## src/rtl/fetch_pkg.sv

```systemverilog
// Shared types and constants for the instruction fetch sequencer.
package fetch_pkg;

  typedef enum logic [1:0] {
    IDLE   = 2'd0,
    RUN    = 2'd1,
    HALTED = 2'd2
  } fetch_state_t;

  localparam int ADDR_W_DEFAULT = 5;
  localparam int DATA_W_DEFAULT = 32;

  // Opcode field position within the instruction word.
  localparam int OP_HI = 31;
  localparam int OP_LO = 27;
  localparam int OP_W  = OP_HI - OP_LO + 1;

  localparam logic [OP_W-1:0] HALT_OP_DEFAULT = 5'b11111;

endpackage

```

## src/rtl/instr_fetch_seq_sat_counter.sv

```systemverilog
// Saturating up-counter with synchronous clear and asynchronous reset.
module sat_counter #(
  parameter int W = 16
) (
  input  logic         clk,
  input  logic         rst,
  input  logic         clr,
  input  logic         inc,
  output logic [W-1:0] cnt
);

  logic [W-1:0] cnt_q, cnt_d;

  always_comb begin
    cnt_d = cnt_q;
    if (clr)                    cnt_d = '0;
    else if (inc && cnt_q != '1) cnt_d = cnt_q + 1'b1;
  end

  always_ff @(posedge clk or posedge rst) begin
    if (rst) cnt_q <= '0;
    else     cnt_q <= cnt_d;
  end

  assign cnt = cnt_q;

endmodule

```

## src/rtl/instr_fetch_seq.sv

```systemverilog
// Fetch sequencer: owns the PC, captures memory words into a one-entry
// output register, detects halt, accepts redirects and counts issues.
module instr_fetch_seq
  import fetch_pkg::*;
#(
  parameter int              ADDR_W  = ADDR_W_DEFAULT,
  parameter int              DATA_W  = DATA_W_DEFAULT,
  parameter logic [OP_W-1:0] HALT_OP = HALT_OP_DEFAULT,
  parameter int              CNT_W   = 16
) (
  input  logic              clk,
  input  logic              reset,
  input  logic              start,
  output logic [ADDR_W-1:0] imem_addr,
  input  logic [DATA_W-1:0] imem_data,
  output logic              instr_valid,
  output logic [DATA_W-1:0] instr,
  output logic [ADDR_W-1:0] instr_pc,
  input  logic              instr_ready,
  input  logic              redirect_valid,
  input  logic [ADDR_W-1:0] redirect_pc,
  output logic              halted,
  output logic              busy,
  output logic [CNT_W-1:0]  issue_count
);

  fetch_state_t      state_q, state_d;
  logic [ADDR_W-1:0] pc_q, pc_d;
  logic [DATA_W-1:0] instr_q, instr_d;
  logic [ADDR_W-1:0] instr_pc_q, instr_pc_d;
  logic              vld_q, vld_d;
  logic              cnt_clr;
  logic              load;
  logic              is_halt;

  assign load    = !vld_q || instr_ready;
  assign is_halt = (imem_data[OP_HI:OP_LO] == HALT_OP);

  always_comb begin
    state_d    = state_q;
    pc_d       = pc_q;
    instr_d    = instr_q;
    instr_pc_d = instr_pc_q;
    vld_d      = vld_q;
    cnt_clr    = 1'b0;
    case (state_q)
      IDLE, HALTED: begin
        if (start) begin
          state_d = RUN;
          pc_d    = '0;
          cnt_clr = 1'b1;
        end
      end
      RUN: begin
        // A redirect wins over everything, including a word being consumed.
        if (redirect_valid) begin
          vld_d = 1'b0;
          pc_d  = redirect_pc;
        end else if (load) begin
          if (is_halt) begin
            vld_d   = 1'b0;
            state_d = HALTED;
          end else begin
            instr_d    = imem_data;
            instr_pc_d = pc_q;
            vld_d      = 1'b1;
            pc_d       = pc_q + 1'b1;
          end
        end
      end
      default: state_d = IDLE;
    endcase
  end

  always_ff @(posedge clk or posedge reset) begin
    if (reset) begin
      state_q    <= IDLE;
      pc_q       <= '0;
      instr_q    <= '0;
      instr_pc_q <= '0;
      vld_q      <= 1'b0;
    end else begin
      state_q    <= state_d;
      pc_q       <= pc_d;
      instr_q    <= instr_d;
      instr_pc_q <= instr_pc_d;
      vld_q      <= vld_d;
    end
  end

  sat_counter #(.W(CNT_W)) u_issue_cnt (
    .clk (clk),
    .rst (reset),
    .clr (cnt_clr),
    .inc (vld_q && instr_ready),
    .cnt (issue_count)
  );

  assign imem_addr   = pc_q;
  assign instr_valid = vld_q;
  assign instr       = instr_q;
  assign instr_pc    = instr_pc_q;
  assign halted      = (state_q == HALTED);
  assign busy        = (state_q == RUN);

endmodule

```

## config.mk

```make
export PLATFORM = asap7
export DESIGN_NAME = instr_fetch_seq
export DESIGN_NICKNAME = d
export VERILOG_FILES = /design/src/rtl/fetch_pkg.sv /design/src/rtl/instr_fetch_seq_sat_counter.sv /design/src/rtl/instr_fetch_seq.sv
export SDC_FILE = /design/constraint.sdc
export NUM_CORES = 1
export LEC_CHECK = 0
export BUFFER_PORTS_ARGS = -buffer_cell BUFx4_ASAP7_75t_R
export CAP_MARGIN = 20
export CORE_MARGIN = 2
export CORE_UTILIZATION = 49
export CORNER = BC
export CTS_BUF_LIST = BUFx2_ASAP7_75t_R
export CTS_CLUSTER_DIAMETER = 8
export CTS_CLUSTER_SIZE = 30
export DETAILED_ROUTE_END_ITERATION = 6
export PLACE_DENSITY = 0.8
export SLEW_MARGIN = 20
export SYNTH_ARGS = -nofsm -noshare
export SYNTH_HDL_FRONTEND = slang
export SYNTH_HIERARCHICAL = 1
export SYNTH_MINIMUM_KEEP_SIZE = 0
export SYNTH_SLANG_ARGS = --single-unit
```

## constraint.sdc

```tcl
# times in ps, capacitances in fF
create_clock -name clk -period 210 [get_ports clk]
set_clock_uncertainty 15 [all_clocks]
set_input_delay 42 -clock clk [delete_from_list [all_inputs] [get_ports clk]]
set_output_delay 42 -clock clk [all_outputs]
set_load 10 [all_outputs]
```

Word level (Yosys, flattened, before mapping)
Cells that the tools add are included.
{ "word_totals": {"ff_bits": 61, "input_bits": 42, "output_inout_bits": 61, "wordCells": 50} }
{ "op_classes": {"muxes": 17, "n_bitwise": 2, "add_sub_neg": 2, "n_eq_ne": 10, "reduce_logical": 13} }
{ "op_table": {"columns": ["operator", "n"], "rows": [
  ["$mux W16", 2],
  ["$mux W5", 4],
  ["$add A16 B1 Y16 const B", 1],
  ["$ne A16 B16 Y1 const B", 1],
  ["$reduce_and A4 Y1", 3],
  ["$pmux W5 S2", 1],
  ["$mux W2", 4],
  ["$reduce_bool A2 Y1", 3],
  ["$add A5 B1 Y5 const B", 1],
  ["$eq A5 B5 Y1 const B", 1],
  ["$mux W1", 5],
  ["$ne A2 B1 Y1 const B", 2],
  ["$ne A2 B2 Y1 const B", 2],
  ["$pmux W2 S2", 1],
  ["$ne A3 B2 Y1 const B", 1],
  ["$ne A3 B3 Y1 const B", 1],
  ["$eq A2 B1 Y1 const B", 1],
  ["$eq A2 B2 Y1 const B", 1],
  ["$logic_and A1 B1 Y1", 2],
  ["$logic_not A2 Y1", 1],
  ["$not A1 Y1", 2],
  ["$reduce_and A2 Y1", 1],
  ["$reduce_or A2 Y1", 1],
  ["$logic_not A1 Y1", 1],
  ["$logic_or A1 B1 Y1", 1]
]} }

Longest topological paths before layout
Gate-level depths: netlist of the first run.
{ "logic_depth": {"depth_word": 5, "mapped_depth": 8, "depth_no_buf": 7} }

Cells and area by module
The synthesis of the first run kept the hierarchy.
{ "modules_own_cells": {"columns": ["module", "cells_per_inst", "n_inst", "area_each_um2", "seq_area_each_um2"], "rows": [
  ["instr_fetch_seq", 217, 1, 31.245, 17.059],
  ["sat_counter", 93, 1, 12.816, 6.065]
]} }

Least setup slack after synthesis of the first run
Ideal clock, no wire load.
{ "synth_timing": {"path_type": "register to register", "start": "register vld_q (netlist: instr_valid)", "end": "register u_issue_cnt.cnt_q[9] (netlist: u_issue_cnt/cnt[9])", "path_stages_with_launch": 9, "synth_period_minus_slack_ps": 227.1, "path_buffers": 1, "setup_ps": 14.8, "arrival_ps": 197.4, "path_slack_ps": -17.1, "required_time_ps": 180.2, "path_cell_list": "DFFASRHQNx1 -> INVx1 -> AND2x2 -> INVx1 -> OR3x1 -> AO21x1 -> BUFx6f -> OAI21x1 -> OA211x2"} }
{ "synth_via": {"elab_chain_cells": 3} }
{ "synth_lines": {"columns": ["element", "line_no", "rtl"], "rows": [
  ["from (decl)", "instr_fetch_seq.sv:31", "logic vld_q, vld_d;"],
  ["from (signal assigned)", "instr_fetch_seq.sv:87", "vld_q <= vld_d;"],
  ["$logic_and A1 B1 Y1", "instr_fetch_seq.sv:95", ".inc (vld_q && instr_ready),"],
  ["$logic_and A1 B1 Y1", "instr_fetch_seq_sat_counter.sv:17", "else if (inc && cnt_q != '1) cnt_d = cnt_q + 1'b1;"],
  ["$reduce_bool A2 Y1 (no line)", null, null],
  ["to (signal assigned)", "instr_fetch_seq_sat_counter.sv:22", "else cnt_q <= cnt_d;"],
  ["to (decl)", "instr_fetch_seq_sat_counter.sv:12", "logic [W-1:0] cnt_q, cnt_d;"]
]} }
No other way between the ends.
A chain may end at the register's enable or synchronous reset.

Worst setup path in the final report of the first run
{ "layout_timing": {"start": "register u_issue_cnt.cnt_q[2] (netlist: u_issue_cnt/cnt[2])", "end": "register u_issue_cnt.cnt_q[1] (netlist: u_issue_cnt/cnt[1])"} }
{ "layout_via": {"elab_chain_cells": 3} }
{ "layout_lines": {"columns": ["element", "line_no"], "rows": [
  ["$ne A16 B16 Y1", "instr_fetch_seq_sat_counter.sv:17"],
  ["$logic_and A1 B1 Y1", "instr_fetch_seq_sat_counter.sv:17"],
  ["$reduce_bool A2 Y1 (no line)", null]
]} }
No other way between the ends.

==> impl_metrics.ini, run 1 <==
[synth]
post-synth-top-area-fraction_pct = 52.5
synth-seq-area-share_pct = 52.5
syn-instance-count = 310
synth.top_cells.by_area = DFFASRHQNx1 (52%), OA21x2 (8.8%), NAND2x1 (7.5%)
synth_top_cell_by_area = DFFASRHQNx1
synth.distinct_cells = 28
postSynthAreaPerCell_um2 = 0.142
synth.ff_latch_count = 61
mappedNetlistArea_um2 = 44.1
yosysWarnings = 33

[timing]
timing_worst_slew_pin_value_ps = 103
final.period_utilization_pct = 98.7
setup_viol = 0
finalHoldViolCount = 0
finalMaxSlewViolations = 0
slew_headroom_pct = 67.7
tns_ps = 0
final_min_period_ps = 207
grt_setup_unrepaired = false
fmax_ghz = 4.83

[critical_path]
slowest_stage = DFFASRHQNx1
endpoint_kind = flop
worst_ep_arrival_time_ps = 222
critPathTopFamily = simple AND/OR/NAND/NOR gates
crit_fanout = 3
worst_path_largest_cell_delay_ps = 46
timing.setup.critical_path_class = flop to flop
crit_required_ps = 225
cells_along_the_critical_path = OR5x1, OR3x1, OA211x2, XNOR2x2, AND2x2
path_buf_inv = 0
worst_setup_path_start_kind = flop

[clock_network]
clock_tree_from_tritoncts = built
cts_buffer_count = 9
worst_skew_pair.late_latency_ps = 44
cts_buffer_depth = 2
cts.htree.levels = 3
clock-sinks = 61
clk_root_buffer_cell = BUFx2
clk_pin_slew_worst_paths_ps = 23

[placed_design]
buffer_ports.inserted = 102
hpwlAfterDp_um = 850
gp_routability_congestion = 0.559

[route]
route.detailed.wl_per_inst_um = 1.80
detailedRoute.firstIterationViolations = 112
m3_length_um = 503
highest_layer = M5
drt_pre_antenna_iters = 2
ant_nets = 0
routed_via_count = 3620
wl_m2_um = 398
drt-total-wl_um = 1090
route.detailed.drc = 0
avgViaCountPerCell = 5.96
m4_wirelength_um = 128

[floorplanning]
placeable_core_region_um2 = 86.3
core.rowCount = 34
num_io_pins = 103
initial_utilization_pct = 51.1
die_h_um = 13.5
floorplan.die_area_um2 = 182
floorplan.die.width_um = 13.5

[power_and_ir_drop]
power.ir.vdd_worst_mv = 14.7
p_leak_nw = 35.2
power.density_cell_area_mw_per_mm2 = 41000

[final_layout]
layout_commonest_cell = BUFx4
final_cell_mix = BUFx4 (99), INVx1 (67), DFFASRHQNx1 (61), TIEHIx1 (61), BUFx2 (43)
antenna_cells_inserted = 0
p_r_area_growth_vs_syn_pct = 46.5
final_layout_size_suffix_gt1_share_pct = 46.2
filler_cell_count = 460
num-nets-final = 577
layout.core_utilization_pct = 74.8

[hold_path]
worst_hold_path_type = input port to flop

[global_route]
vias_in_the_first_global_route = 3380
grt_start_max_net_pins = 30
global_route.overflow_total = 0
grt_first_pass_wirelength_um = 1680
groute.usage.overall_pct = 7.13

[flow_run]
cap_viol_max_count = 0

[outcome]
status = finished, final reports clean
==> cell families after synthesis <==
| logic type | share of synthesized area [%] |
|---|---|
| other | 0.199 |
| xor gates and xnor gates | 1.13 |
| DFF | 52.5 |
| AOI/OAI and AO/OA | 18.7 |
| and+or+nand+nor | 17.8 |
| buffers and inverters | 9.63 |
==> where the power goes <==
group	internal, mW	total [mW]	switching, mW	leakage (nW)
Clock	0.0791	0.225	0.146	0.620
Combinational	0.652	1.64	0.988	27.5
Sequential	0.653	0.782	0.129	7.10
==> stage by stage <==
step / instance area [um^2] / setup WS, ps / hold WS [ps] / power [mW] / cells
3_3_place_gp: 60.4 / -1.35 / 24.6 / 2.38 / 555
5_1_grt: 64.6 / 0.469 / -0.154 / 2.73 / 607
2_1_floorplan: 46.7 / 3.52 / 23.1 / 1.95 / 369
6_report: 64.6 / 2.80 / 2.84 / 2.65 / 607
3_5_place_dp: 60.4 / -5.05 / 25.2 / 2.39 / 555
4_1_cts: 62.7 / 0.452 / 0.0431 / 2.63 / 585
==> registers in the layout, indices dropped and copies added, names as in the netlist <==
register	cells
imem_addr	5
instr	32
instr_pc	5
instr_valid	1
state_q	2
u_issue_cnt/cnt	16
==> worst reg2reg max path, stage by stage (launching register included) <==
cell	delay (ps)
DFFASRHQNx1	46
OR5x1	42
OR3x1	26
OA211x2	27
XNOR2x2	22
AND2x2	14
==> cell type report <==
cell class	count	area (um^2)	area share [%]
sequential	61	23.1	35.8
multi-input combinational	166	16.7	25.9
timing repair buffer	165	15.9	24.6
inverter	71	3.18	4.92
tie	61	2.67	4.13
tap	68	1.98	3.07
clock buffer	12	0.875	1.36
clock inverter	3	0.175	0.271
==> synth_stat cells, drive strengths merged <==
library cell   n
AO32          11
XNOR2          3
OR3           13
DFFASRHQN     61
BUF           10
AND2           8
INV           71
AND4           2
OA211          6
AND3           8
NAND2         38
AO211          1
TIEHI          2
OR4            3
NOR2           4
OR2            7
OA21          38
OR5            2
AND5           1
AOI21          4
NOR3           1
AO21           8
AOI211         1
OAI21          7
==> routing by layer <==
metal / vias up / track usage [%]
M2: 1937 / 15.5
M3: 243 / 13.6
M1: 1383 / -
M7: - / 0
M5: 0 / 2.93
M6: 0 / 0
M4: 57 / 3.06
==> path summary, 6_finish.rpt <==
kind	to	start	cells past startpoint	slack, ps
min reg2reg	instr_pc[0]	instr_pc[0]	1	25
max reg2reg	u_issue_cnt/cnt[1]	u_issue_cnt/cnt[2]	5	3
min in group asynchronous	u_issue_cnt/cnt[9]	reset	2	10
min	instr[15]	imem_data[15]	2	3
max in group asynchronous	u_issue_cnt/cnt[15]	reset	2	147
max	u_issue_cnt/cnt[1]	u_issue_cnt/cnt[2]	5	3
==> what timing repair did <==
action | in CTS | in global routing
gates resized for setup | 5 | 5
setup endpoints to repair | 1 | 8
hold buffers | 14 | 17
setup buffers | 1 | 5
gates cloned | 0 | 0
hold endpoints to repair | 14 | 17
(Power assumes the default switching activity.)
==> run 2: changes to the inputs <==
--- a/config.mk
+++ b/config.mk
@@ -5,9 +5,9 @@
 export SDC_FILE = /design/constraint.sdc
 export NUM_CORES = 1
 export LEC_CHECK = 0
-export BUFFER_PORTS_ARGS = -buffer_cell BUFx4_ASAP7_75t_R
+export ABC_CLOCK_PERIOD_IN_PS = 210
+export BUFFER_PORTS_ARGS = -buffer_cell BUFx3_ASAP7_75t_R
 export CAP_MARGIN = 20
-export CORE_MARGIN = 2
 export CORE_UTILIZATION = 49
 export CORNER = BC
 export CTS_BUF_LIST = BUFx2_ASAP7_75t_R
==> run 2 against run 1 <==
Against the previous run: the run now ends with setup timing unresolved; count of clock-buffer cells in the layout down 3; critical path depth down 2; clock power up 16%; via count down 0.33%; global-route usage up 2.1 points; routed wire length down 11%; register-to-register slack about the same; total power down 0.29%; critical path type is now flop to output pin.
==> impl_metrics.ini, run 2 (synthesis gave the netlist of run 1 again) <==
[outcome]
status = finished with violations
failed_checks = setup timing

[global_route]
global_route.overflow_total = 0
grt_start_max_net_pins = 30
groute.usage.overall_pct = 9.20
grt_first_pass_wirelength_um = 1610
vias_in_the_first_global_route = 3424

[critical_path]
cells_along_the_critical_path = INVx2, AND2x4, BUFx12f
regToRegStartpoint = instr_valid
ff_to_ff_end = instr[6]
slowest_stage = DFFASRHQNx1
startpoint = state_q[0]
timing.reg2reg.setup_slack_ps = 4
timing.setup.critical_path_class = flop to output pin
crit_fanout = 6
number_of_cells_traversed_by_the_worst_register_to_register_path = 5
worst_ep_arrival_time_ps = 155
crit_required_ps = 153
worst_path_largest_cell_delay_ps = 55
crit_end = busy
endpoint_kind = output pin
worst_setup_path_start_kind = flop

[route]
drt-total-wl_um = 975
m4_wirelength_um = 100
m3_length_um = 489
highest_layer = M5
wl_m2_um = 338
route.detailed.drc = 0
detailedRoute.firstIterationViolations = 97
ant_nets = 0
drt_pre_antenna_iters = 4
route.detailed.wl_per_inst_um = 1.60
avgViaCountPerCell = 5.91
routed_via_count = 3608

[placed_design]
gp_routability_congestion = 0.526
post_placement_cell_area_um2 = 58.7
hpwlAfterDp_um = 723
buffer_ports.inserted = 102

[final_layout]
filler_cell_count = 410
layout_commonest_cell = BUFx3
layout.core_utilization_pct = 73.2
p_r_area_growth_vs_syn_pct = 44.1
final_cell_mix = BUFx3 (124), INVx1 (68), DFFASRHQNx1 (61), TIEHIx1 (61), BUFx2 (48)
num-nets-final = 580
antenna_cells_inserted = 0
postLayoutCellArea_um2 = 63.5
final_layout_size_suffix_gt1_share_pct = 46.6
largest_register_ffs = 32

[timing]
finalHoldViolCount = 0
finalMaxSlewViolations = 0
setup_viol = 1
whs_ps = 3.38
grt_setup_unrepaired = true
final.period_utilization_pct = 101
timing_worst_slew_pin_value_ps = 103
tns_ps = -1.76
final_min_period_ps = 212
postLayoutSetupSlackWorst_ps = -1.76
slew_headroom_pct = 67.9
fmax_ghz = 4.72

[floorplanning]
floorplan.die.width_um = 11.5
floorplan.die_area_um2 = 132
num_io_pins = 103
initial_utilization_pct = 50.8
core.rowCount = 34
placeable_core_region_um2 = 86.8
die_h_um = 11.5

[clock_network]
clk_pin_slew_worst_paths_ps = 28
cts.htree.levels = 3
worst_skew_pair.late_latency_ps = 46
clock-sinks = 61
clock_tree_from_tritoncts = built
cts_buffer_count = 9
clk_root_buffer_cell = BUFx2
cts_buffer_depth = 2

[power_and_ir_drop]
p_leak_nw = 34.2
power.ir.vdd_worst_mv = 12.8
power.density_cell_area_mw_per_mm2 = 41600

[hold_path]
worst_hold_path_type = input port to flop

[flow_run]
cap_viol_max_count = 0
run 2: cell types whose count changed in the layout (fill, tap and decap cells not counted), moves of 2 or more:
cell	previous run	this run
INVx3	1	3
BUFx3	29	124
INVx2	6	2
INVx5	0	2
BUFx4	99	0
INVx4	0	3
BUFx2	43	48
run 2: what timing repair did:
action,4_1_cts,5_1_grt
hold buffers,36,3
pin swaps,1,0
setup buffers,1,3
hold endpoints to repair,37,3
setup endpoints to repair,9,9
resized for setup,5,5
run 2: worst max-delay path: cells and delay by family (launching register included):
family / cells / cell delay, ps
and+or+nand+nor: 1 / 20
buffers and inverters: 2 / 30
DFF: 1 / 55
run 2: metrics by stage:
stage / power, mW / setup WS (ps) / cells
6_report: 2.64 / -1.76 / 611
5_1_grt: 2.71 / -6.23 / 611
4_1_cts: 2.63 / -2.19 / 605
3_5_place_dp: 2.33 / -2.42 / 552
3_3_place_gp: 2.32 / 2.58 / 552
2_1_floorplan: 1.95 / 3.52 / 369
run 2: layer usage:
layer	vias to the layer above	global-route usage (%)
M1	1391	-
M2	1898	20.6
M3	260	18.3
M4	59	2.92
M5	0	3.45
M6	0	0
M7	-	0
run 2: final cells by class:
| cell class | instances | area, um^2 | share of cell area (%) |
|---|---|---|---|
| Tie cell | 61 | 2.67 | 4.20 |
| Timing Repair Buffer | 168 | 14.6 | 23.0 |
| Clock inverter | 7 | 0.612 | 0.964 |
| Sequential cell | 61 | 23.1 | 36.4 |
| Tap cell | 68 | 1.98 | 3.12 |
| Clock buffer | 9 | 0.656 | 1.03 |
| Multi-Input combinational cell | 166 | 16.7 | 26.3 |
| Inverter | 71 | 3.16 | 4.98 |
run 2: worst min-delay path by stage:
stage | slack [ps] | end | startpoint | depth (start not counted)
floorplan | 23 | instr_pc[0] | instr_pc[0] | 1
global placement | 25 | instr_pc[0] | instr_pc[0] | 1
detailed placement | 25 | instr_pc[0] | instr_pc[0] | 1
CTS | 0.3 | imem_addr[4] | redirect_pc[4] | 3
global route | 0.2 | instr[21] | imem_data[21] | 3
finish | 3 | instr[24] | imem_data[24] | 3
run 2: report_power, final:
part	leakage, nW	switching (mW)	internal, mW
Combinational	26.3	0.992	0.606
Clock	0.848	0.182	0.0796
Sequential	7.10	0.127	0.652
==> run 3: changes to the inputs <==
--- a/config.mk
+++ b/config.mk
@@ -14,6 +14,7 @@
 export CTS_CLUSTER_DIAMETER = 8
 export CTS_CLUSTER_SIZE = 30
 export DETAILED_ROUTE_END_ITERATION = 6
+export HOLD_SLACK_MARGIN = 8.0
 export PLACE_DENSITY = 0.8
 export SLEW_MARGIN = 20
 export SYNTH_ARGS = -nofsm -noshare
==> run 3 against run 2 <==
Against the previous run: the run still ends with setup timing unresolved; critical endpoint unchanged; utilization is 2.9 points higher; first-iteration DRC count rose by 20%; critical path depth unchanged; combinational power barely moved; die area is the same.
==> impl_metrics.ini, run 3 (synthesis gave the netlist of run 1 again) <==
[critical_path]
worstSetupPathDepth = 3
timing.setup.critical_path_class = flop to output pin
cells_along_the_critical_path = INVx2, AND2x4, BUFx12f
path_buf_inv = 2
crit_required_ps = 153
critPathTopFamily = flip-flops
worst_setup_path_start_kind = flop
worst_path_largest_cell_delay_ps = 56
startpoint = state_q[0]
regToRegStartpoint = instr_valid
worst_ep_arrival_time_ps = 155
endpoint_kind = output pin
crit_fanout = 6
slowest_stage = DFFASRHQNx1
number_of_cells_traversed_by_the_worst_register_to_register_path = 5

[outcome]
status = finished with violations
failed_checks = setup timing

[final_layout]
num-nets-final = 614
layout.core_utilization_pct = 76.1
final_cell_mix = BUFx3 (124), BUFx2 (82), INVx1 (68), DFFASRHQNx1 (61), TIEHIx1 (61)
final_layout_size_suffix_gt1_share_pct = 49.7
largest_register_ffs = 32
p_r_area_growth_vs_syn_pct = 49.8
filler_cell_count = 390
layout_commonest_cell = BUFx3
antenna_cells_inserted = 0

[route]
m3_length_um = 540
ant_nets = 0
route.detailed.wl_per_inst_um = 1.62
drt_pre_antenna_iters = 4
wl_m2_um = 355
drt-total-wl_um = 1050
detailedRoute.firstIterationViolations = 116
m4_wirelength_um = 101
route.detailed.drc = 0
avgViaCountPerCell = 5.81
routed_via_count = 3748

[timing]
final_min_period_ps = 212
final.period_utilization_pct = 101
fmax_ghz = 4.72
timing_worst_slew_pin_value_ps = 103
finalMaxSlewViolations = 0
setup_viol = 1
grt_setup_unrepaired = true
slew_headroom_pct = 67.9
finalHoldViolCount = 0
postLayoutSetupSlackWorst_ps = -2.07

[floorplanning]
floorplan.die.width_um = 11.5
floorplan.die_area_um2 = 132
placeable_core_region_um2 = 86.8
core.rowCount = 34
die_h_um = 11.5
initial_utilization_pct = 50.8
num_io_pins = 103

[placed_design]
buffer_ports.inserted = 102
place_worst_setup_slack_ps = -2.42
hpwlAfterDp_um = 723
gp_routability_congestion = 0.526

[flow_run]
cap_viol_max_count = 0

[clock_network]
cts.htree.levels = 3
clock-sinks = 61
cts_buffer_depth = 2
worst_skew_pair.late_latency_ps = 47
clock_tree_from_tritoncts = built
cts_buffer_count = 9
clk_pin_slew_worst_paths_ps = 26
clk_root_buffer_cell = BUFx2

[power_and_ir_drop]
power.density_cell_area_mw_per_mm2 = 40300
power.ir.vdd_worst_mv = 12.1
p_leak_nw = 35.7

[global_route]
vias_in_the_first_global_route = 3597
grt_first_pass_wirelength_um = 1710
grt_start_max_net_pins = 30
groute.usage.overall_pct = 9.84
global_route.overflow_total = 0

[hold_path]
hold_path_depth = 3
hp-start = redirect_valid
worst_hold_path_type = input port to flop
run 3: where the power goes:
group          total (mW)  internal (mW)  switching [mW]
clock               0.263         0.0795           0.184
sequential          0.781          0.652           0.128
combinational        1.62          0.617            1.00
run 3: per-stage QoR:
step | instance area (um^2) | instances | hold WS [ps] | power, mW | TNS, ps
2_1_floorplan | 46.7 | 369 | 23.1 | 1.95 | 0
3_3_place_gp | 58.7 | 552 | 24.6 | 2.32 | 0
3_5_place_dp | 58.7 | 552 | 25.2 | 2.33 | -6.16
4_1_cts | 65.6 | 642 | 8.97 | 2.64 | -2.19
5_1_grt | 66.0 | 645 | 9.13 | 2.73 | -6.85
6_report | 66.0 | 645 | 10.2 | 2.66 | -2.07
run 3: tightest hold or removal path, delay by kind of cell:
family | cells | cell delay [ps]
buffers and inverters | 2 | 25
AOI/OAI and AO/OA | 1 | 18
run 3: cell type report:
type,count,area [um^2],area share [%]
Clock buffer,9,0.656,0.994
Clock inverter,7,0.612,0.928
Inverter,71,3.16,4.79
Multi-Input combinational cell,166,16.7,25.3
Sequential cell,61,23.1,35.0
Tap cell,68,1.98,3.00
Tie cell,61,2.67,4.04
Timing Repair Buffer,202,17.1,25.9
run 3: final timing paths:
kind,end,slack [ps]
max,busy,-2
min,instr_valid,10
max reg2reg,instr[6],3
min reg2reg,instr_pc[0],25
max in group asynchronous,u_issue_cnt/cnt[12],145
min in group asynchronous,state_q[0],13
run 3: what timing repair did:
item                                    4_1_cts  5_1_grt
resized for setup                             5        5
setup buffers                                 1        3
endpoints found under the hold margin       100        0
hold buffers                                 73        0
pin swaps                                     1        0
endpoints found under the setup margin        9        9
run 3: layer usage:
layer	vias up	share of wire, %	global-route usage [%]
M7	-	0	0
M4	61	9.7	2.80
M3	265	52	20.5
M1	1459	-	-
M6	0	0	0
M5	0	4.6	3.51
M2	1963	34	21.3
